Note: the PDK is modified. The flow below ran on ASAP7 with modified .lib files, in which the cells' delays, pin capacitances and power were randomly rescaled. The results are therefore not those of the original ASAP7. The other PDK files (.lef, .gds, wire RC) are unchanged.

--- src/rtl/wb_mem_arbiter_pkg.sv ---
// Shared types for the two-master Wishbone memory arbiter: FSM states,
// grant encodings and the round-robin priority pointer.
package wb_arb_pkg;

  typedef enum logic [1:0] {
    IDLE   = 2'd0,
    GNT_M0 = 2'd1,
    GNT_M1 = 2'd2
  } arb_state_t;

  typedef enum logic {
    MID_M0 = 1'b0,
    MID_M1 = 1'b1
  } master_id_t;

  localparam logic [1:0] GRANT_NONE = 2'b00;
  localparam logic [1:0] GRANT_M0   = 2'b01;
  localparam logic [1:0] GRANT_M1   = 2'b10;

  function automatic arb_state_t gnt_state(input master_id_t id);
    return (id == MID_M1) ? GNT_M1 : GNT_M0;
  endfunction

  function automatic master_id_t other_master(input master_id_t id);
    return (id == MID_M1) ? MID_M0 : MID_M1;
  endfunction

endpackage

--- src/rtl/wb_bus_timeout.sv ---
// Grant watchdog: counts unacknowledged grant cycles and flags the cycle
// that completes TIMEOUT_CYCLES of waiting. TIMEOUT_CYCLES of 0 disables it.
module wb_bus_timeout #(
  parameter int TIMEOUT_CYCLES = 255,
  parameter int TIMEOUT_WIDTH  = 8
) (
  input  logic clk,
  input  logic rst,
  input  logic clear,
  input  logic enable,
  output logic expired
);

  // The counter holds the number of earlier waiting cycles, so the cycle
  // that reaches TIMEOUT_CYCLES sees count == TIMEOUT_CYCLES-1.
  localparam logic [TIMEOUT_WIDTH-1:0] LAST =
    (TIMEOUT_CYCLES == 0) ? '0 : TIMEOUT_WIDTH'(TIMEOUT_CYCLES - 1);

  logic [TIMEOUT_WIDTH-1:0] count;

  always_ff @(posedge clk) begin
    if (rst || clear) begin
      count <= '0;
    end else if (enable) begin
      count <= count + TIMEOUT_WIDTH'(1);
    end
  end

  assign expired = (TIMEOUT_CYCLES != 0) && enable && (count == LAST);

endmodule

--- src/rtl/wb_mem_arbiter.sv ---
// Two-master to one-slave Wishbone-classic arbiter with round-robin grant,
// one transfer per grant, and an optional bus timeout reported as err.
module wb_mem_arbiter
  import wb_arb_pkg::*;
#(
  parameter int ADDR_WIDTH     = 32,
  parameter int DATA_WIDTH     = 32,
  parameter int TIMEOUT_CYCLES = 255,
  parameter int TIMEOUT_WIDTH  = 8
) (
  input  logic                  clk,
  input  logic                  rst,
  input  logic                  m0_cyc_i,
  input  logic                  m0_stb_i,
  input  logic                  m0_we_i,
  input  logic [ADDR_WIDTH-1:0] m0_addr_i,
  input  logic [DATA_WIDTH-1:0] m0_data_i,
  output logic [DATA_WIDTH-1:0] m0_data_o,
  output logic                  m0_ack_o,
  output logic                  m0_err_o,
  input  logic                  m1_cyc_i,
  input  logic                  m1_stb_i,
  input  logic                  m1_we_i,
  input  logic [ADDR_WIDTH-1:0] m1_addr_i,
  input  logic [DATA_WIDTH-1:0] m1_data_i,
  output logic [DATA_WIDTH-1:0] m1_data_o,
  output logic                  m1_ack_o,
  output logic                  m1_err_o,
  output logic                  s_cyc_o,
  output logic                  s_stb_o,
  output logic                  s_we_o,
  output logic [ADDR_WIDTH-1:0] s_addr_o,
  output logic [DATA_WIDTH-1:0] s_data_o,
  input  logic [DATA_WIDTH-1:0] s_data_i,
  input  logic                  s_ack_i,
  output logic [1:0]            grant_o
);

  // Handshake: a master requests with cyc & stb and holds the request until
  // it sees ack or err; the slave completes a transfer by pulsing s_ack_i
  // while the arbiter presents cyc & stb. Dropping cyc abandons the request.

  arb_state_t state;
  master_id_t prio;

  logic m0_req, m1_req;
  logic in_m0, in_m1;
  logic g_cyc, g_stb;
  logic tmo_en, expired;

  assign m0_req = m0_cyc_i & m0_stb_i;
  assign m1_req = m1_cyc_i & m1_stb_i;
  assign in_m0  = (state == GNT_M0);
  assign in_m1  = (state == GNT_M1);

  assign g_cyc = (in_m0 & m0_cyc_i) | (in_m1 & m1_cyc_i);
  assign g_stb = (in_m0 & m0_req) | (in_m1 & m1_req);

  // Only a still-active granted cycle that is not being acked counts as waiting.
  assign tmo_en = g_cyc & ~s_ack_i;

  wb_bus_timeout #(
    .TIMEOUT_CYCLES (TIMEOUT_CYCLES),
    .TIMEOUT_WIDTH  (TIMEOUT_WIDTH)
  ) u_timeout (
    .clk     (clk),
    .rst     (rst),
    .clear   (state == IDLE),
    .enable  (tmo_en),
    .expired (expired)
  );

  always_comb begin
    s_we_o   = 1'b0;
    s_addr_o = '0;
    s_data_o = '0;
    if (in_m0) begin
      s_we_o   = m0_we_i;
      s_addr_o = m0_addr_i;
      s_data_o = m0_data_i;
    end else if (in_m1) begin
      s_we_o   = m1_we_i;
      s_addr_o = m1_addr_i;
      s_data_o = m1_data_i;
    end
  end

  assign s_cyc_o = g_cyc & ~expired;
  assign s_stb_o = g_stb & ~expired;

  assign m0_ack_o  = in_m0 & s_ack_i;
  assign m1_ack_o  = in_m1 & s_ack_i;
  assign m0_err_o  = in_m0 & expired;
  assign m1_err_o  = in_m1 & expired;
  assign m0_data_o = s_data_i;
  assign m1_data_o = s_data_i;

  always_comb begin
    unique case (state)
      GNT_M0:  grant_o = GRANT_M0;
      GNT_M1:  grant_o = GRANT_M1;
      default: grant_o = GRANT_NONE;
    endcase
  end

  // Completion and timeout hand priority to the other master; an abort
  // leaves it alone so the aborting master keeps its turn.
  always_ff @(posedge clk) begin
    if (rst) begin
      state <= IDLE;
      prio  <= MID_M1;
    end else begin
      unique case (state)
        IDLE: begin
          if (m0_req && m1_req) state <= gnt_state(prio);
          else if (m0_req)      state <= GNT_M0;
          else if (m1_req)      state <= GNT_M1;
        end
        GNT_M0: begin
          if (s_ack_i) begin
            state <= IDLE;
            prio  <= other_master(MID_M0);
          end else if (!m0_cyc_i) begin
            state <= IDLE;
          end else if (expired) begin
            state <= IDLE;
            prio  <= other_master(MID_M0);
          end
        end
        GNT_M1: begin
          if (s_ack_i) begin
            state <= IDLE;
            prio  <= other_master(MID_M1);
          end else if (!m1_cyc_i) begin
            state <= IDLE;
          end else if (expired) begin
            state <= IDLE;
            prio  <= other_master(MID_M1);
          end
        end
        default: state <= IDLE;
      endcase
    end
  end

endmodule

--- config.mk ---
export PLATFORM = asap7
export DESIGN_NAME = wb_mem_arbiter
export DESIGN_NICKNAME = d
export VERILOG_FILES = /design/src/rtl/wb_mem_arbiter_pkg.sv /design/src/rtl/wb_bus_timeout.sv /design/src/rtl/wb_mem_arbiter.sv
export SDC_FILE = /design/constraint.sdc
export NUM_CORES = 1
export LEC_CHECK = 0
export ABC_AREA = 1
export BC_NLDM_LIB_FILES = /design/modified/asap7sc7p5t_AO_RVT_FF_nldm_211120.lib /design/modified/asap7sc7p5t_INVBUF_RVT_FF_nldm_220122.lib /design/modified/asap7sc7p5t_OA_RVT_FF_nldm_211120.lib /design/modified/asap7sc7p5t_SIMPLE_RVT_FF_nldm_211120.lib /design/modified/asap7sc7p5t_SEQ_RVT_FF_nldm_220123.lib
export BUFFER_PORTS_ARGS = -buffer_cell BUFx2_ASAP7_75t_R
export CORE_ASPECT_RATIO = 0.8
export CORE_UTILIZATION = 35
export CORNER = BC
export DETAILED_ROUTE_END_ITERATION = 10
export GPL_ROUTABILITY_DRIVEN = 0
export PLACE_DENSITY = 0.9
export SLEW_MARGIN = 40
export SYNTH_ARGS = -nofsm -noshare
export SYNTH_HDL_FRONTEND = slang
export SYNTH_SLANG_ARGS = --single-unit
--- constraint.sdc ---
# times in ps, capacitances in fF
create_clock -name clk -period 753 [get_ports clk]
set_input_delay 188.25 -clock clk [delete_from_list [all_inputs] [get_ports clk]]
set_output_delay 188.25 -clock clk [all_outputs]
set_load 0.5 [all_outputs]
--- asap7_excerpts/config.mk ---
# Excerpt of asap7/config.mk
# A value set with ?= is a default, which the design's own settings replace.
export DONT_USE_CELLS          = *x1p*_ASAP7* *xp*_ASAP7*
export DONT_USE_CELLS          += SDF* ICG*
export IO_PLACER_H             ?= M4
export IO_PLACER_V             ?= M5
export MIN_ROUTING_LAYER       ?= M2
export MIN_CLK_ROUTING_LAYER   ?= M4
export MAX_ROUTING_LAYER       ?= M7
--- asap7_excerpts/tech.lef ---
# Excerpt of asap7/lef/asap7_tech_1x_201209.lef
LAYER M1
  TYPE ROUTING ;
  DIRECTION VERTICAL ;
  PITCH 0.036 ;
  WIDTH 0.018 ;
END M1
LAYER M2
  TYPE ROUTING ;
  DIRECTION HORIZONTAL ;
  WIDTH 0.018 ;
  PITCH 0.045 0.036 ;
END M2
LAYER M3
  TYPE ROUTING ;
  DIRECTION VERTICAL ;
  PITCH 0.036 ;
  WIDTH 0.018 ;
END M3
LAYER M4
  TYPE ROUTING ;
  DIRECTION HORIZONTAL ;
  PITCH 0.048 ;
  WIDTH 0.024 ;
END M4
LAYER M5
  TYPE ROUTING ;
  DIRECTION VERTICAL ;
  PITCH 0.048 ;
  WIDTH 0.024 ;
END M5
LAYER M6
  TYPE ROUTING ;
  DIRECTION HORIZONTAL ;
  PITCH 0.064 ;
  WIDTH 0.032 ;
END M6
LAYER M7
  TYPE ROUTING ;
  DIRECTION VERTICAL ;
  PITCH 0.064 ;
  WIDTH 0.032 ;
  TYPE ROUTING ;
  DIRECTION VERTICAL ;
END M7
# Excerpt of asap7/lef/asap7sc7p5t_28_R_1x_220121a.lef
SITE asap7sc7p5t
  CLASS CORE ;
  SIZE 0.054 BY 0.270 ;
END asap7sc7p5t
--- asap7_excerpts/setRC.tcl ---
# Excerpt of asap7/setRC.tcl
# kohm/um and fF/um, for estimates until the routed wires are extracted.
set_layer_rc -layer M2 -resistance 4.62311E-02 -capacitance 1.84542E-01
set_layer_rc -layer M3 -resistance 3.63251E-02 -capacitance 1.53955E-01
set_layer_rc -layer M4 -resistance 2.03083E-02 -capacitance 1.89434E-01
set_layer_rc -layer M5 -resistance 1.93005E-02 -capacitance 1.71593E-01
set_layer_rc -layer M6 -resistance 1.18619E-02 -capacitance 1.76146E-01
set_layer_rc -layer M7 -resistance 1.25311E-02 -capacitance 1.47030E-01
set_wire_rc -signal -resistance 3.23151E-02 -capacitance 1.73323E-01
set_wire_rc -clock -resistance 5.13971E-02 -capacitance 1.44549E-01
--- asap7_excerpts/modified/cells.lib ---
/* modified .lib: these are not the original PDK's values */
/* Excerpt of the modified library that the flow read. Cells: for some kinds of gate, the type with
   the most instances after synthesis of run 1. Some cells of the worst setup path after synthesis
   of run 1 are included. Some of that path's arcs have their delay table, with only the index
   points near the path's slews and loads. Further tables are examples, with their first few index
   points only. Units and nominal conditions, the same in each file, are given once. Other cells,
   attributes and tables are omitted. */
/* /design/modified/asap7sc7p5t_AO_RVT_FF_nldm_211120.lib (modified) */
library (asap7sc7p5t_AO_RVT_FF_nldm_211120) {
  delay_model : table_lookup;
  capacitive_load_unit (1,ff);
  leakage_power_unit : "1pW";
  time_unit : "1ps";
  voltage_unit : "1V";
  input_threshold_pct_fall : 50;
  input_threshold_pct_rise : 50;
  nom_voltage : 0.77;
  output_threshold_pct_fall : 50;
  output_threshold_pct_rise : 50;
  slew_lower_threshold_pct_fall : 10;
  slew_lower_threshold_pct_rise : 10;
  slew_upper_threshold_pct_fall : 90;
  slew_upper_threshold_pct_rise : 90;
  lu_table_template (delay_template_7x7_x1) {
    variable_1 : input_net_transition;
    variable_2 : total_output_net_capacitance;
  }
  power_lut_template (power_template_7x7_x1) {
    variable_1 : input_transition_time;
    variable_2 : total_output_net_capacitance;
  }
  cell (AO22x1_ASAP7_75t_R) {
    area : 0.13122;
    leakage_power () {
      value : 28.0323;
    }
    pin (Y) {
      direction : output;
      function : "(A1 * A2) + (B1 * B2)";
      timing () {
        related_pin : "A1";
        timing_sense : positive_unate;
        timing_type : combinational;
        cell_rise (delay_template_7x7_x1) {
          index_1 ("5, 10");
          index_2 ("0.72, 1.44");
          values ( \
            "22.7354, 26.371", \
            "24.1442, 27.775" \
          );
        }
      }
      internal_power () {
        related_pin : "B2";
        when : "(!A1 * !A2 * B1)";
        rise_power (power_template_7x7_x1) {
          index_1 ("5, 10");
          index_2 ("0.72, 1.44, 2.88");
          values ( \
            "0.185901, 0.193502, 0.201749", \
            "0.179593, 0.186751, 0.195098" \
          );
        }
      }
    }
    pin (A1) {
      direction : input;
      capacitance : 0.473238;
    }
    pin (A2) {
      direction : input;
      capacitance : 0.514246;
    }
    pin (B1) {
      direction : input;
      capacitance : 0.501014;
    }
    pin (B2) {
      direction : input;
      capacitance : 0.531387;
    }
  }
}
/* /design/modified/asap7sc7p5t_INVBUF_RVT_FF_nldm_220122.lib (modified) */
library (asap7sc7p5t_INVBUF_RVT_FF_nldm_211120) {
  lu_table_template (delay_template_7x7_x1) {
    variable_1 : input_net_transition;
    variable_2 : total_output_net_capacitance;
  }
  power_lut_template (power_template_7x7_x1) {
    variable_1 : input_transition_time;
    variable_2 : total_output_net_capacitance;
  }
  cell (BUFx2_ASAP7_75t_R) {
    area : 0.0729;
    leakage_power () {
      value : 47.8382;
    }
    pin (Y) {
      direction : output;
      function : "A";
      timing () {
        related_pin : "A";
        timing_sense : positive_unate;
        timing_type : combinational;
        cell_rise (delay_template_7x7_x1) {
          index_1 ("5, 10");
          index_2 ("1.44, 2.88, 5.76");
          values ( \
            "15.6563, 18.4779, 23.4812", \
            "17.5375, 20.3519, 25.3583" \
          );
        }
      }
      internal_power () {
        related_pin : "A";
        rise_power (power_template_7x7_x1) {
          index_1 ("5, 10, 20");
          index_2 ("1.44, 2.88");
          values ( \
            "0.229813, 0.240301", \
            "0.222934, 0.232066", \
            "0.217094, 0.223474" \
          );
        }
      }
    }
    pin (A) {
      direction : input;
      capacitance : 0.652057;
    }
  }
  cell (INVx1_ASAP7_75t_R) {
    area : 0.04374;
    leakage_power () {
      value : 20.5482;
    }
    pin (Y) {
      direction : output;
      function : "!A";
      timing () {
        related_pin : "A";
        timing_sense : negative_unate;
        timing_type : combinational;
        cell_rise (delay_template_7x7_x1) {
          index_1 ("5, 10");
          index_2 ("1.44, 2.88, 5.76");
          values ( \
            "7.9582, 12.2512, 20.7187", \
            "9.8251, 14.0988, 22.6103" \
          );
        }
      }
    }
    pin (A) {
      direction : input;
      capacitance : 0.854645;
    }
  }
}
/* /design/modified/asap7sc7p5t_OA_RVT_FF_nldm_211120.lib (modified) */
library (asap7sc7p5t_OA_RVT_FF_nldm_211120) {
  lu_table_template (delay_template_7x7_x1) {
    variable_1 : input_net_transition;
    variable_2 : total_output_net_capacitance;
  }
  cell (OA21x2_ASAP7_75t_R) {
    area : 0.10206;
    leakage_power () {
      value : 43.8054;
    }
    pin (Y) {
      direction : output;
      function : "(A1 * B) + (A2 * B)";
    }
    pin (A1) {
      direction : input;
      capacitance : 0.840966;
    }
    pin (A2) {
      direction : input;
      capacitance : 0.881946;
    }
    pin (B) {
      direction : input;
      capacitance : 0.865397;
    }
  }
  cell (OAI21x1_ASAP7_75t_R) {
    area : 0.11664;
    pin (Y) {
      direction : output;
      function : "(!A1 * !A2) + (!B)";
      timing () {
        related_pin : "A1";
        timing_sense : negative_unate;
        timing_type : combinational;
        cell_rise (delay_template_7x7_x1) {
          index_1 ("20, 40");
          index_2 ("11.52, 23.04");
          values ( \
            "47.0634, 81.3352", \
            "54.806, 88.906" \
          );
        }
      }
    }
    pin (A1) {
      direction : input;
      capacitance : 1.68533;
    }
    pin (A2) {
      direction : input;
      capacitance : 1.46733;
    }
    pin (B) {
      direction : input;
      capacitance : 1.87529;
    }
  }
}
/* /design/modified/asap7sc7p5t_SIMPLE_RVT_FF_nldm_211120.lib (modified) */
library (asap7sc7p5t_SIMPLE_RVT_FF_nldm_250407) {
  lu_table_template (delay_template_7x7) {
    variable_1 : input_net_transition;
    variable_2 : total_output_net_capacitance;
  }
  cell (AND2x2_ASAP7_75t_R) {
    area : 0.08748;
    cell_leakage_power : 31.0724;
    leakage_power () {
      value : 31.0724;
    }
    pin (Y) {
      direction : output;
      function : "(A * B)";
      timing () {
        related_pin : "A";
        timing_sense : positive_unate;
        timing_type : combinational;
        cell_fall (delay_template_7x7) {
          index_1 ("20, 40, 80");
          index_2 ("1.44, 2.88");
          values ( \
            "24.3733, 27.1499", \
            "30.8504, 33.7495", \
            "40.0242, 43.1653" \
          );
        }
      }
    }
    pin (A) {
      direction : input;
      capacitance : 0.644701;
    }
    pin (B) {
      direction : input;
      capacitance : 0.657793;
    }
  }
  cell (NAND2x1_ASAP7_75t_R) {
    area : 0.08748;
    cell_leakage_power : 41.623;
    leakage_power () {
      value : 41.623;
    }
    pin (Y) {
      direction : output;
      function : "(!A) + (!B)";
      timing () {
        related_pin : "A";
        timing_sense : negative_unate;
        timing_type : combinational;
        cell_rise (delay_template_7x7) {
          index_1 ("5, 10, 20");
          index_2 ("0.72, 1.44, 2.88");
          values ( \
            "11.3222, 14.2455, 19.928", \
            "13.7152, 16.656, 22.3771", \
            "17.9497, 21.4487, 27.3954" \
          );
        }
      }
    }
    pin (A) {
      direction : input;
      capacitance : 1.21925;
    }
    pin (B) {
      direction : input;
      capacitance : 1.22102;
    }
  }
  cell (NOR2x1_ASAP7_75t_R) {
    area : 0.08748;
    cell_leakage_power : 27.9825;
    leakage_power () {
      value : 27.9825;
    }
    pin (Y) {
      direction : output;
      function : "(!A * !B)";
      timing () {
        related_pin : "B";
        timing_sense : negative_unate;
        timing_type : combinational;
        cell_fall (delay_template_7x7) {
          index_1 ("80, 160, 320");
          index_2 ("2.88, 5.76, 11.52");
          values ( \
            "26.8929, 38.6688, 56.6362", \
            "34.9223, 50.3671, 74.1754", \
            "45.5951, 66.0034, 97.301" \
          );
        }
      }
    }
    pin (A) {
      direction : input;
      capacitance : 1.62327;
    }
    pin (B) {
      direction : input;
      capacitance : 1.64524;
    }
  }
  cell (NOR3x1_ASAP7_75t_R) {
    area : 0.16038;
    pin (Y) {
      direction : output;
      function : "(!A * !B * !C)";
      timing () {
        related_pin : "B";
        timing_sense : negative_unate;
        timing_type : combinational;
        cell_fall (delay_template_7x7) {
          index_1 ("10, 20");
          index_2 ("1.44, 2.88, 5.76");
          values ( \
            "12.1367, 15.7899, 22.9051", \
            "15.1499, 19.0015, 26.1472" \
          );
        }
      }
    }
    pin (A) {
      direction : input;
      capacitance : 2.13849;
    }
    pin (B) {
      direction : input;
      capacitance : 2.08077;
    }
    pin (C) {
      direction : input;
      capacitance : 2.02223;
    }
  }
  cell (OR4x1_ASAP7_75t_R) {
    area : 0.10206;
    cell_leakage_power : 38.2425;
    leakage_power () {
      value : 38.2425;
    }
    pin (Y) {
      direction : output;
      function : "(A) + (B) + (C) + (D)";
      timing () {
        related_pin : "A";
        timing_sense : positive_unate;
        timing_type : combinational;
        cell_rise (delay_template_7x7) {
          index_1 ("5, 10, 20");
          index_2 ("0.72, 1.44, 2.88");
          values ( \
            "14.2981, 17.2503, 22.7869", \
            "16.3411, 19.2968, 24.8496", \
            "19.1572, 22.1719, 27.7719" \
          );
        }
      }
    }
    pin (A) {
      direction : input;
      capacitance : 0.663499;
    }
    pin (B) {
      direction : input;
      capacitance : 0.619781;
    }
    pin (C) {
      direction : input;
      capacitance : 0.618457;
    }
    pin (D) {
      direction : input;
      capacitance : 0.636747;
    }
  }
  cell (XOR2x2_ASAP7_75t_R) {
    area : 0.16038;
    cell_leakage_power : 96.2092;
    leakage_power () {
      value : 96.2092;
    }
    pin (Y) {
      direction : output;
      function : "(A * !B) + (!A * B)";
      timing () {
        related_pin : "A";
        timing_sense : non_unate;
        timing_type : combinational;
        cell_rise (delay_template_7x7) {
          index_1 ("5, 10");
          index_2 ("1.44, 2.88, 5.76");
          values ( \
            "41.3088, 45.932, 53.802", \
            "43.9328, 48.5633, 56.4318" \
          );
        }
      }
    }
    pin (A) {
      direction : input;
      capacitance : 1.07549;
    }
    pin (B) {
      direction : input;
      capacitance : 1.16828;
    }
  }
}
/* /design/modified/asap7sc7p5t_SEQ_RVT_FF_nldm_220123.lib (modified) */
library (asap7sc7p5t_SEQ_RVT_FF_nldm_220123) {
  lu_table_template (delay_template_7x7) {
    variable_1 : input_net_transition;
    variable_2 : total_output_net_capacitance;
  }
  power_lut_template (passive_power_template_7x1) {
    variable_1 : input_transition_time;
  }
  cell (DFFHQNx1_ASAP7_75t_R) {
    area : 0.2916;
    leakage_power () {
      value : 61.7862;
    }
    pin (QN) {
      direction : output;
      function : "IQN";
      timing () {
        related_pin : "CLK";
        timing_sense : non_unate;
        timing_type : rising_edge;
        cell_rise (delay_template_7x7) {
          index_1 ("5, 10");
          index_2 ("0.72, 1.44, 2.88");
          values ( \
            "49.6197, 54.5167, 62.5234", \
            "51.9319, 56.7704, 64.7861" \
          );
        }
      }
    }
    pin (CLK) {
      direction : input;
      capacitance : 0.636852;
      internal_power () {
        when : "(!D * !QN)";
        fall_power (passive_power_template_7x1) {
          index_1 ("5, 10");
          values ( \
            "1.219, 1.20916" \
          );
        }
      }
    }
    pin (D) {
      direction : input;
      capacitance : 0.758047;
    }
    ff (IQN,IQNN) {
      clocked_on : "CLK";
      next_state : "!D";
    }
  }
}
The following results are with the modified .lib, not the original.
* Yosys cells after proc, flatten, opt, wreduce, memory -nomap -nowiden
Cells that the tools add are included.
Storage, ports and cells: register bits 11, output and inout port bits 137, logic and storage cells 59
Operators by class: $add $sub $neg 1, equal/unequal tests 8, multiplexer cells 24, bitwise gates (word level) 17, reductions and logical operators 6
Operator list (count):
- two-way mux 32 bit | 4
- two-way mux 2 bit | 9
- bitwise AND 1 bit | 13
- adder 8 x 1 -> 8 bit (second input constant) | 1
- equality test 8 bit (second input constant) | 1
- two-way mux 1 bit | 8
- inequality test 3 x 2 -> 1 bit (second input constant) | 2
- inequality test 3 bit (second input constant) | 2
- one-hot mux 2 bit (3 select lines) | 1
- AND reduction 5 bit | 1
- inequality test 4 bit (second input constant) | 1
- one-hot mux 2 bit (2 select lines) | 1
- equality test 2 x 1 -> 1 bit (second input constant) | 1
- equality test 2 bit (second input constant) | 1
- logical AND 1 bit | 2
- logical NOT 2 bit | 1
- inverter 1 bit | 2
- bitwise OR 1 bit | 2
- one-hot mux 1 bit (2 select lines) | 1
- nonzero test 2 bit | 1
- logical OR 1 bit | 1

* Longest topological paths before layout
Gate-level depths: netlist of run 1.
depth after elaboration 9, gate-level depth with buffers 8, depth with buffers taken out 8

* Hierarchy
Synthesis of run 1 repeated with hierarchy kept, for this count alone.
Unflattened totals: cell total of the unflattened synthesis 247, area total of the unflattened synthesis 26.288 um2
Modules (own cells, without submodules):
- wb_mem_arbiter | instances 1, cells an instance 196, area an instance 20.033 um2
- wb_bus_timeout | instances 1, cells an instance 51, area an instance 6.255 um2

* Worst setup path before layout of run 1
No wires, ideal clock.
path type input port to output port, start input port m0_cyc_i, end output port m0_err_o, data arrival time 330.4 ps, data required time 564.8 ps, path slack 234.3 ps, stages on the path 5, path buffers 0, cell sequence INVx1 NOR3x1 OAI21x1 NOR2x1 AND2x2
Between the ends: cells in the longest elaborated chain, start to end 5
RTL lines:
- start: declaration | RTL line wb_mem_arbiter.sv:13 | input logic m0_cyc_i,
- bitwise AND 1 bit | RTL line wb_mem_arbiter.sv:56 | assign g_cyc = (in_m0 & m0_cyc_i) | (in_m1 & m1_cyc_i);
- bitwise OR 1 bit | RTL line wb_mem_arbiter.sv:56
- bitwise AND 1 bit | RTL line wb_mem_arbiter.sv:60 | assign tmo_en = g_cyc & ~s_ack_i;
- logical AND 1 bit | RTL line wb_bus_timeout.sv:29 | assign expired = (TIMEOUT_CYCLES != 0) && enable && (count == LAST);
- bitwise AND 1 bit | RTL line wb_mem_arbiter.sv:93 | assign m0_err_o = in_m0 & expired;
- end: declaration | RTL line wb_mem_arbiter.sv:20 | output logic m0_err_o,
Every way passes these cells.

* Worst setup path after layout of run 1
start input port m1_cyc_i, end output port m1_err_o
Between the ends: cells in the longest elaborated chain, start to end 5
RTL lines:
- start: declaration | RTL line wb_mem_arbiter.sv:21 | input logic m1_cyc_i,
- bitwise AND 1 bit | RTL line wb_mem_arbiter.sv:56
- bitwise OR 1 bit | RTL line wb_mem_arbiter.sv:56
- bitwise AND 1 bit | RTL line wb_mem_arbiter.sv:60
- logical AND 1 bit | RTL line wb_bus_timeout.sv:29
- bitwise AND 1 bit | RTL line wb_mem_arbiter.sv:94 | assign m1_err_o = in_m1 & expired;
- end: declaration | RTL line wb_mem_arbiter.sv:28 | output logic m1_err_o,
Every way passes these cells.

* Cells and area after synthesis of run 1, for the excerpt's cell types
Instances and area:
- BUFx2 | count 78, area of all instances 5.686 um2
- AO22x1 | count 65, area of all instances 8.529 um2
- INVx1 | count 20, area of all instances 0.875 um2
- NOR2x1 | count 19, area of all instances 1.662 um2
- DFFHQNx1 | count 11, area of all instances 3.208 um2
- OA21x2 | count 9, area of all instances 0.919 um2
- AND2x2 | count 9, area of all instances 0.787 um2
- NAND2x1 | count 5, area of all instances 0.437 um2
- OAI21x1 | count 4, area of all instances 0.467 um2
- NOR3x1 | count 3, area of all instances 0.481 um2
- XOR2x2 | count 1, area of all instances 0.160 um2
- OR4x1 | count 1, area of all instances 0.102 um2
- other types (10) | count 24, area of all instances 2.274 um2
- all cells | count 249, area of all instances 25.588 um2

* Worst setup path after synthesis of run 1, arc by arc
No wires, ideal clock.
Start of the path: path type input port to output port, input arrival 188.2 ps
Arc by arc:
- INVx1 | timing arc A -> Y, edge in and out fall -> rise, slew at the input 0.0 ps, fanout 1, output load 2.01 fF, cell delay 7.8 ps, output arrival 196.0 ps
- NOR3x1 | timing arc B -> Y, edge in and out rise -> fall, slew at the input 14.4 ps, fanout 2, output load 3.29 fF, cell delay 18.2 ps, output arrival 214.2 ps
- OAI21x1 | timing arc A1 -> Y, edge in and out fall -> rise, slew at the input 38.2 ps, fanout 9, output load 13.41 fF, cell delay 59.7 ps, output arrival 273.9 ps
- NOR2x1 | timing arc B -> Y, edge in and out rise -> fall, slew at the input 99.4 ps, fanout 3, output load 2.91 fF, cell delay 29.0 ps, output arrival 302.9 ps
- AND2x2 | timing arc A -> Y, edge in and out fall -> fall, slew at the input 35.6 ps, fanout 1, output load 0.50 fF, cell delay 27.6 ps, output arrival 330.4 ps
End of the path: data arrival time 330.4 ps, data required time 564.8 ps, path slack 234.3 ps

The following results are with the modified .lib, not the original.
==> run_results.csv, run 1 <==
group,metric,value,unit
outcome,outcome,"completed",
synthesis,synth_most_common_cell,"BUFx2",
critical_path,reg2reg_to,"prio",
grt,grt_overflow,0,
critical_path,worst-r2r-setup-slack,448,ps
cts,cts-resized-gates,0,
routing,drc,0,
cts,cts_tree,"built",
routing,viasPerCell,6.98,
min_path,hold_path.class,"reg -> reg",
critical_path,crit_buf_inv,3,
synthesis,ys_ff_latch,11,
sta,worstMarginPinSlew,151,ps
synthesis,synth_simple_gate_area_share,17.3,%
routing,wl_per_cell,2.88,um
synthesis,synth_area_leader_cell,"AO22x1",
synthesis,syn_area,25.6,um2
die,rows,28,
critical_path,path_cells,"BUFx2 -> INVx1 -> NOR3x1 -> OAI21x1 -> NOR2x1 -> AND2x2 -> BUFx2",
routing,drt_iter0_drc,68,
die,io_pins,306,
synthesis,postSynthAreaPerCell,0.103,um2
critical_path,cpMaxStageDelayCell,"OAI21x1",
critical_path,cp.required,565,ps
routing,drt-total-wl,1270,um
sta,finClkSkew,2.25,ps
cts,clk_latency,39,ps
grt,grt_pass1_vias,2869,
synthesis,yosys.area_share.xor_xnor,0.627,%
sta,timing.final.hold_violations,0,
power_and_ir_drop,p_sw_share,29.1,%
layout,antenna_cells,0,
grt,grt_use_total,12.7,%
routing,ant_nets,0,
routing,wl_m3,439,um
cts,htreeDepth,1,
power_and_ir_drop,p_sw,33.7,uW
sta,slew_headroom,52.8,%
sta,period_share,75.9,%
critical_path,path_delay_family,"simple AND/OR/NAND/NOR gates",
layout,fin_util,51.7,%
grt,grt_pass1_wl,1690,um
synthesis,synth-async-reset-ratio,0,%
critical_path,ff2ff_path_depth,8,
run,cap_violations,0,
power_and_ir_drop,comb_power_share,52.3,%
min_path,min_path_cells,2,
power_and_ir_drop,powerDensity,3110,mW/mm2
die,core,71.9,um2
critical_path,r2r_start,"state[0]",
die,dieArea,112,um2
routing,m2Wirelength,297,um
synthesis,synth_warnings,1,
die,die_w,11.6,um
routing,drtPass1Iterations,3,
die,die_y,9.65,um
sta,finalMaxSlewViolations,0,
cts,cts_buffers,3,
synthesis,syn-num-nets,418,
power_and_ir_drop,p_leak,10.3,nW
die,initial_core_util,35.6,%
sta,setup_violations,0,
critical_path,cp_slowest_stage_delay,59,ps
layout,drive_above_1_share,61.6,%
cts,numClockSinks,11,
layout,layout.nets,555,
cts,post_cts.repair.setup_buffers,0,
synthesis,yosysUniqueCellTypes,22,
synthesis,seq_area_frac_synth,12.5,%
min_path,worst_hold_startpoint,"u_timeout.count[4]",
cts,cts_root_buf,"BUFx2",
synthesis,synth_compound_area_share,42.7,%
routing,wl_m4,235,um
sta,post-route-min-period,572,ps
synthesis,syn_inst,249,
critical_path,crit_type,"in -> out",
power_and_ir_drop,vdd_drop_max,0.861,mV
layout,area_delta_synth_final,45.2,%
synthesis,synth_common_cells,"BUFx2, AO22x1, INVx1",
cts,clkSlewWorstSetupHoldPaths,20,ps
cts,cts_buffer_depth,2,
cts,holdBufCountCts,0,
min_path,whs_endpoint,"u_timeout.count[4]",
synthesis,yosys-top-cells-area,"AO22x1, BUFx2, DFFHQNx1",
critical_path,crit_path_start_kind,"primary input",
critical_path,worstPathMaxFanout,9,
synthesis,synthFlopType,"DFFHQNx1",
placed_design,io_buffers,209,
critical_path,cp_common_cell,"BUFx2",
sta,tns,0,ps
power_and_ir_drop,seqPwrFrac,34.1,%
critical_path,worst_ep_arrival_time,384,ps
synthesis,yosysTopAreaCellShare,33.3,%
power_and_ir_drop,p_int,81.9,uW
critical_path,end_kind,"primary output",
synthesis,synthAdderAreaFrac,0,%
routing,num_vias,3078,
sta,whs,72.2,ps
placed_design,dp_hpwl,1110,um
grt,grt_max_degree,71,
synthesis,synth_comb_area_leader,"compound AO/OA/AOI/OAI gates",
sta,rsz0062_at_grt,"false",
power_and_ir_drop,clkPwrFrac,13.6,%
sta,timing.fmax,1.75,GHz
cell usage in the layout (no fill, tap or decap), types with 3 or more instances in the layout:
master | Yosys | layout
AND3x1 | 8 | 8
NOR2x1 | 19 | 19
OA21x2 | 9 | 9
AO22x1 | 65 | 65
OAI21x1 | 4 | 4
DFFHQNx1 | 11 | 11
AO21x1 | 6 | 6
NOR3x1 | 3 | 3
AND2x2 | 9 | 9
NAND2x1 | 5 | 5
BUFx2 | 78 | 213
INVx1 | 20 | 20
state kept, by name, indices dropped and copies added, names as in the netlist:
| signal | count |
|---|---|
| prio | 1 |
| state | 2 |
| u_timeout.count | 8 |
worst register-to-register path: cells and delay by family, from the launching register on:
kind                   cells  stage delay, ps
AO/OA/AOI/OAI              3              83
buffers and inverters      2              81
AND/OR/NAND/NOR            3              39
flip-flops                 1              87
how the worst max path moves through the flow:
stage          startpoint  cells past startpoint  slack [ps]       end
2_1_floorplan    m0_cyc_i                      5         234  m0_err_o
3_3_place_gp     m0_cyc_i                      7         187  m1_err_o
3_5_place_dp     m1_cyc_i                      7         182  m0_err_o
4_1_cts          m1_cyc_i                      7         181  m0_err_o
5_1_grt          m1_cyc_i                      7         175  m1_err_o
6_report         m1_cyc_i                      7         181  m1_err_o
cells by family after synthesis:
logic type,after synthesis
buffers and inverters,102
AOI/OAI and AO/OA,88
and+or+nand+nor,47
DFF,11
xor gates and xnor gates,1
per-stage QoR:
stage                     cell area (um2)  power, mW  std cells  worst slack (ps)
after floorplan                      25.6     0.0757        249               234
after global placement               36.9      0.101        437               187
after detailed placement             36.9      0.101        437               182
after CTS                            37.1      0.116        441               181
after global routing                 37.1      0.119        441               175
final                                37.1      0.116        441               181
power groups by stage:
stage	clock (mW)	combinational (mW)	sequential, mW
final	0.0158	0.0604	0.0394
after global routing	0.0168	0.0629	0.0394
after CTS	0.0158	0.0606	0.0394
after detailed placement	0	0.0603	0.0408
after global placement	0	0.0599	0.0408
after floorplan	0	0.0355	0.0402
layer usage:
metal  vias up  GRT usage, %  share of wire (%)
M1        1088             -                  -
M5          49          13.5                 21
M3         342          19.7                 35
M2        1365          19.3                 23
M6           2          3.69                2.9
M4         232          9.91                 19
M7           -             0                  0
cell type report:
cell class                      count  area [um2]
Clock buffer                        4       0.292
Fill cell                         362        34.7
Inverter                           23        1.08
Multi-Input combinational cell    136        15.5
Tap cell                           56        1.63
Timing Repair Buffer              211        15.4
Sequential cell                    11        3.21
Power figures use the tool's default switching activity.
==> run 2, diff against run 1 <==
- ABC_AREA: 1 -> 0
- CORE_UTILIZATION: 35 -> 29
- PLACE_DENSITY: 0.9 -> 0.79
- clock period: 753 -> 490 ps (I/O delays scaled with it)
The following results are with the modified .lib, not the original.
==> run_results.csv, run 2 <==
group,metric,value,unit
routing,wl_per_cell,2.69,um
synthesis,yosys-top-cells-area,"AO22x1, BUFx2, DFFHQNx1",
sta,period_share,92.1,%
power_and_ir_drop,p_leak,10.7,nW
synthesis,syn_inst,243,
critical_path,reg2reg_to,"prio",
synthesis,synthFlopType,"DFFHQNx1",
layout,largest_registers,"u_timeout.count: 8 flops, state: 2 flops, prio: 1 flops",
die,io_pins,306,
synthesis,ys_ff_latch,11,
synthesis,synth_warnings,1,
power_and_ir_drop,p_sw_share,27.9,%
routing,drt-total-wl,1180,um
critical_path,cp_common_cell,"INVx1",
cts,cts-resized-gates,0,
power_and_ir_drop,comb_power_share,51.5,%
grt,grt_use_total,10.1,%
critical_path,r2r_start,"u_timeout.count[4]",
grt,grt_max_degree,69,
sta,timing.final.hold_violations,0,
sta,finClkSkew,2.69,ps
critical_path,worst-r2r-setup-slack,220,ps
synthesis,synth_common_cells,"BUFx2, AO22x1, INVx1",
layout,regMostFlops,"u_timeout.count",
layout,regArea,3.21,um2
cts,post_cts.repair.setup_buffers,0,
critical_path,cp.required,368,ps
layout,antenna_cells,0,
power_and_ir_drop,p_sw,47.7,uW
sta,rsz0062_at_grt,"false",
critical_path,ff2ff_path_depth,4,
power_and_ir_drop,vdd_drop_max,1.20,mV
min_path,whs_endpoint,"u_timeout.count[6]",
synthesis,synth_most_common_cell,"BUFx2",
cts,numClockSinks,11,
critical_path,path_delay_family,"buffers and inverters",
sta,finalMaxSlewViolations,0,
die,die_y,10.5,um
cts,cts_buffer_depth,2,
placed_design,dp_hpwl,1040,um
outcome,outcome,"completed",
die,initial_core_util,29.5,%
die,core,88.1,um2
cts,cts_root_buf,"BUFx2",
grt,grt_pass1_vias,3004,
synthesis,yosysUniqueCellTypes,31,
placed_design,dp_cells,435,
sta,worstMarginPinSlew,134,ps
power_and_ir_drop,power,171,uW
layout,multiInputGateArea,16.1,um2
routing,drt_iter0_drc,88,
critical_path,path_cells,"INVx1 -> NAND2x1 -> INVx1 -> BUFx6f -> AO22x1 -> BUFx2",
power_and_ir_drop,clkPwrFrac,14.3,%
routing,drtPass1Iterations,3,
sta,slew_headroom,58.2,%
sta,setup_violations,0,
synthesis,postSynthAreaPerCell,0.107,um2
critical_path,crit_buf_inv,4,
synthesis,synth_area_leader_cell,"AO22x1",
layout,layout_common_cells,"BUFx2, AO22x1, INVx1",
cts,cts_buffers,3,
grt,grt_pass1_wl,1660,um
run,cap_violations,0,
sta,post-route-min-period,451,ps
synthesis,synth-async-reset-ratio,0,%
grt,grt_overflow,0,
min_path,hold_path.class,"reg -> reg",
routing,viasPerCell,7.05,
layout,fin_util,42.7,%
synthesis,syn_area,26.0,um2
critical_path,worst_ep_arrival_time,329,ps
min_path,min_path_cells,1,
critical_path,cpMaxStageDelayCell,"DFFHQNx1",
critical_path,end_kind,"primary output",
cts,clkSlewWorstSetupHoldPaths,22,ps
layout,layout.nets,547,
power_and_ir_drop,p_int,123,uW
routing,drc,0,
synthesis,seq_area_frac_synth,12.3,%
cts,holdBufCountCts,0,
die,die_w,12.6,um
cts,htreeDepth,1,
layout,fillers,431,
placed_design,io_buffers,209,
routing,ant_nets,0,
critical_path,crit_type,"reg -> out",
sta,timing.fmax,2.22,GHz
layout,largest_reg_flops,8,
critical_path,worstPathMaxFanout,68,
power_and_ir_drop,seqPwrFrac,34.2,%
die,dieArea,132,um2
critical_path,cp_slowest_stage_delay,63,ps
layout,area_delta_synth_final,44.7,%
synthesis,syn-num-nets,412,
layout,drive_above_1_share,64.5,%
layout,final_common_cell,"BUFx2",
power_and_ir_drop,powerDensity,4540,mW/mm2
sta,tns,0,ps
cts,clk_latency,38,ps
critical_path,crit_path_start_kind,"flip-flop",
routing,num_vias,3095,
die,rows,31,
min_path,worst_hold_startpoint,"u_timeout.count[6]",
layout,stdcell_count,439,
cts,cts_tree,"built",
synthesis,yosysTopAreaCellShare,32.8,%
[run 2: cell count changes in the layout (fill, tap and decap cells not counted), moves of 3 or more]
cell,change
AND2x2,-4
INVx1,-7
AND4x2,+3
OA211x2,+3
OR3x1,+4
AO21x1,-3
OR4x1,+4
OR2x2,+4
OA21x2,-6
NOR2x1,-12
[run 2: metal layers]
layer | wire length, um | vias up | GRT usage (%) | share of wire (%)
M1 | - | 1111 | - | -
M2 | 307 | 1414 | 16.3 | 26
M3 | 498 | 331 | 19.1 | 42
M4 | 207 | 201 | 7.29 | 18
M5 | 155 | 36 | 6.71 | 13
M6 | 11 | 2 | 0.951 | 0.93
M7 | 0 | - | 0 | 0
[run 2: area by class of cell]
cell class | count | area share [%]
Inverter | 13 | 1.51
Multi-Input combinational cell | 136 | 42.7
Tap cell | 62 | 4.80
Timing Repair Buffer | 213 | 41.7
Clock buffer | 4 | 0.775
Sequential cell | 11 | 8.52
[run 2: worst max-delay path by stage]
stage | startpoint | to | cells past startpoint
after CTS | u_timeout.count[4] | s_stb_o | 5
after detailed placement | m1_cyc_i | s_stb_o | 6
final | state[1] | s_addr_o[21] | 6
after global routing | state[1] | s_addr_o[21] | 6
after global placement | m1_cyc_i | s_stb_o | 6
after floorplan | m1_cyc_i | s_stb_o | 5
[run 2: power groups by stage]
stage / Combinational [mW] / Sequential [mW] / Clock, mW
after CTS: 0.0887 / 0.0585 / 0.0245
after global routing: 0.0925 / 0.0586 / 0.0257
after floorplan: 0.0512 / 0.0607 / 0
final: 0.0880 / 0.0585 / 0.0245
after global placement: 0.0880 / 0.0609 / 0
after detailed placement: 0.0885 / 0.0609 / 0
[run 2: worst register-to-register path, stage delays in order (launching register included)]
cell and delay, ps:
DFFHQNx1 84, OR4x1 56, OR5x1 62, OR4x2 51
AND4x2 20
[run 2: cell families (layout without fill, tap and decap cells)]
| group | Yosys count | after routing | synth area share [%] |
|---|---|---|---|
| AO/OA/AOI/OAI | 85 | 85 | 42.6 |
| XOR/XNOR | 1 | 1 | 0.617 |
| buffers and inverters | 96 | 230 | 25.9 |
| flip-flops | 11 | 11 | 12.3 |
| AND/OR/NAND/NOR | 50 | 50 | 18.6 |
[run 2: per-stage QoR]
step	setup slack, ps	hold slack [ps]	instance area (um2)
finish	38.8	68.1	37.6
detailed placement	67.0	68.1	37.4
CTS	43.2	68.4	37.6
floorplan	109	63.5	26.0
global placement	68.7	67.5	37.4
global route	33.8	70.5	37.6
==> run 3, diff against run 2 <==
==> constraint.sdc (replaced) <==
# times in ps, capacitances in fF
create_clock -name clk -period 490 [get_ports clk]
set_input_delay 98 -clock clk [delete_from_list [all_inputs] [get_ports clk]]
set_output_delay 98 -clock clk [all_outputs]
set_load 0.5 [all_outputs]
The following results are with the modified .lib, not the original.
==> run_results.csv, run 3 (synthesis gave the netlist of run 2 again) <==
group,metric,value,unit
routing,drt-total-wl,1200,um
layout,area_delta_synth_final,44.6,%
critical_path,worstPathMaxFanout,43,
layout,fillers,453,
grt,grt_pass1_vias,3018,
sta,timing.final.hold_violations,0,
power_and_ir_drop,powerDensity,4550,mW/mm2
die,initial_core_util,29.5,%
cts,cts_root_buf,"BUFx2",
critical_path,ff2ff_path_depth,7,
layout,largest_reg_flops,8,
layout,fin_util,42.7,%
layout,stdcell_count,440,
die,core,88.1,um2
routing,ant_nets,0,
grt,busiest_layer,"M3",
critical_path,critical_path.startpoint,"state[1]",
die,die_y,10.5,um
cts,cts_buffers,3,
cts,clkSlewWorstSetupHoldPaths,24,ps
grt,m3_usage,19.7,%
placed_design,io_buffers,209,
placed_design,dp_slack,90.1,ps
layout,largest_registers,"u_timeout.count: 8 flops, state: 2 flops, prio: 1 flops",
critical_path,end_kind,"primary output",
grt,m4_usage,6.76,%
routing,num_vias,3132,
critical_path,worst_ep_arrival_time,347,ps
layout,multiInputGateArea,16.1,um2
layout,final_common_cell,"BUFx2",
sta,post-route-min-period,445,ps
die,die_w,12.6,um
cts,post_cts.repair.setup_buffers,0,
sta,timing.final.ws_setup,44.7,ps
sta,tns,0,ps
routing,wl_per_cell,2.73,um
cts,cts_buffer_depth,2,
layout,regArea,3.21,um2
cts,cts_tree,"built",
placed_design,dp_hpwl,1060,um
layout,antenna_cells,0,
outcome,outcome,"completed",
sta,finClkSkew,3.75,ps
power_and_ir_drop,p_leak,10.7,nW
power_and_ir_drop,power,171,uW
run,cap_violations,0,
layout,layout.nets,548,
cts,holdBufCountCts,0,
sta,timing.fmax,2.25,GHz
power_and_ir_drop,vdd_drop_max,1.25,mV
sta,finalMaxSlewViolations,0,
cts,cts-resized-gates,0,
cts,numClockSinks,11,
routing,viasPerCell,7.12,
layout,drive_above_1_share,64.6,%
die,rows,31,
sta,slew_headroom,72.8,%
layout,regMostFlops,"u_timeout.count",
die,dieArea,132,um2
sta,rsz0062_at_grt,"false",
sta,worstMarginPinSlew,87.0,ps
cts,clk_latency,40,ps
grt,grt_pass1_wl,1680,um
grt,grt_use_total,10.3,%
critical_path,r2r_start,"state[1]",
min_path,worst_hold_startpoint,"u_timeout.count[6]",
grt,grt_util_m2,16.5,%
min_path,min_path_cells,1,
layout,layout_common_cells,"BUFx2, AO22x1, INVx1",
cts,htreeDepth,1,
routing,drt_iter0_drc,77,
placed_design,dp_cells,436,
critical_path,crit_path_start_kind,"flip-flop",
min_path,hold_path.class,"reg -> reg",
routing,drc,0,
sta,period_share,90.9,%
grt,grt_max_degree,44,
grt,grt_overflow,0,
routing,drtPass1Iterations,3,
die,io_pins,306,
critical_path,crit_type,"reg -> out",
critical_path,cp.required,392,ps
sta,setup_violations,0,
## run 3: changes by cell type in the layout (fill, tap and decap cells not counted), sizes merged
cell	delta
BUF	+1
## run 3: worst paths after layout
path,end,slack [ps]
setup / recovery,s_stb_o,45
hold / removal,u_timeout.count[6],69
setup reg to reg,prio,212
hold reg to reg,u_timeout.count[6],69
## run 3: stage by stage
stage                     cell area [um2]  hold WS [ps]
after detailed placement             37.3          68.3
after floorplan                      26.0          63.5
after CTS                            37.6          68.9
after global routing                 37.6          71.8
final                                37.6          68.9
after global placement               37.3          66.0
## run 3: per-layer routing
metal  wire length, um  vias to the layer above
M1                   -                     1113
M2                 326                     1472
M3                 509                      307
M4                 190                      202
M5                 161                       36
M6                  11                        2
M7                   0                        -
## run 3: worst max-delay path, cell delays in order (launching register included)
cell      delay, ps
DFFHQNx1         58
BUFx3            31
INVx1            26
NAND2x1          36
INVx1            16
BUFx3            39
AO33x2           63
AND2x2           20
BUFx2            16
## run 3: layout make-up
cell class,instances,share of cell area (%)
Clock buffer,4,0.775
Inverter,13,1.51
Multi-Input combinational cell,136,42.7
Sequential cell,11,8.53
Tap cell,62,4.81
Timing Repair Buffer,214,41.7
## run 3: power breakdown
group	switching, mW	internal (mW)	total (mW)
sequential	0.000391	0.0580	0.0583
clock	0.0140	0.0110	0.0250
combinational	0.0343	0.0537	0.0880
total	0.0487	0.123	0.171
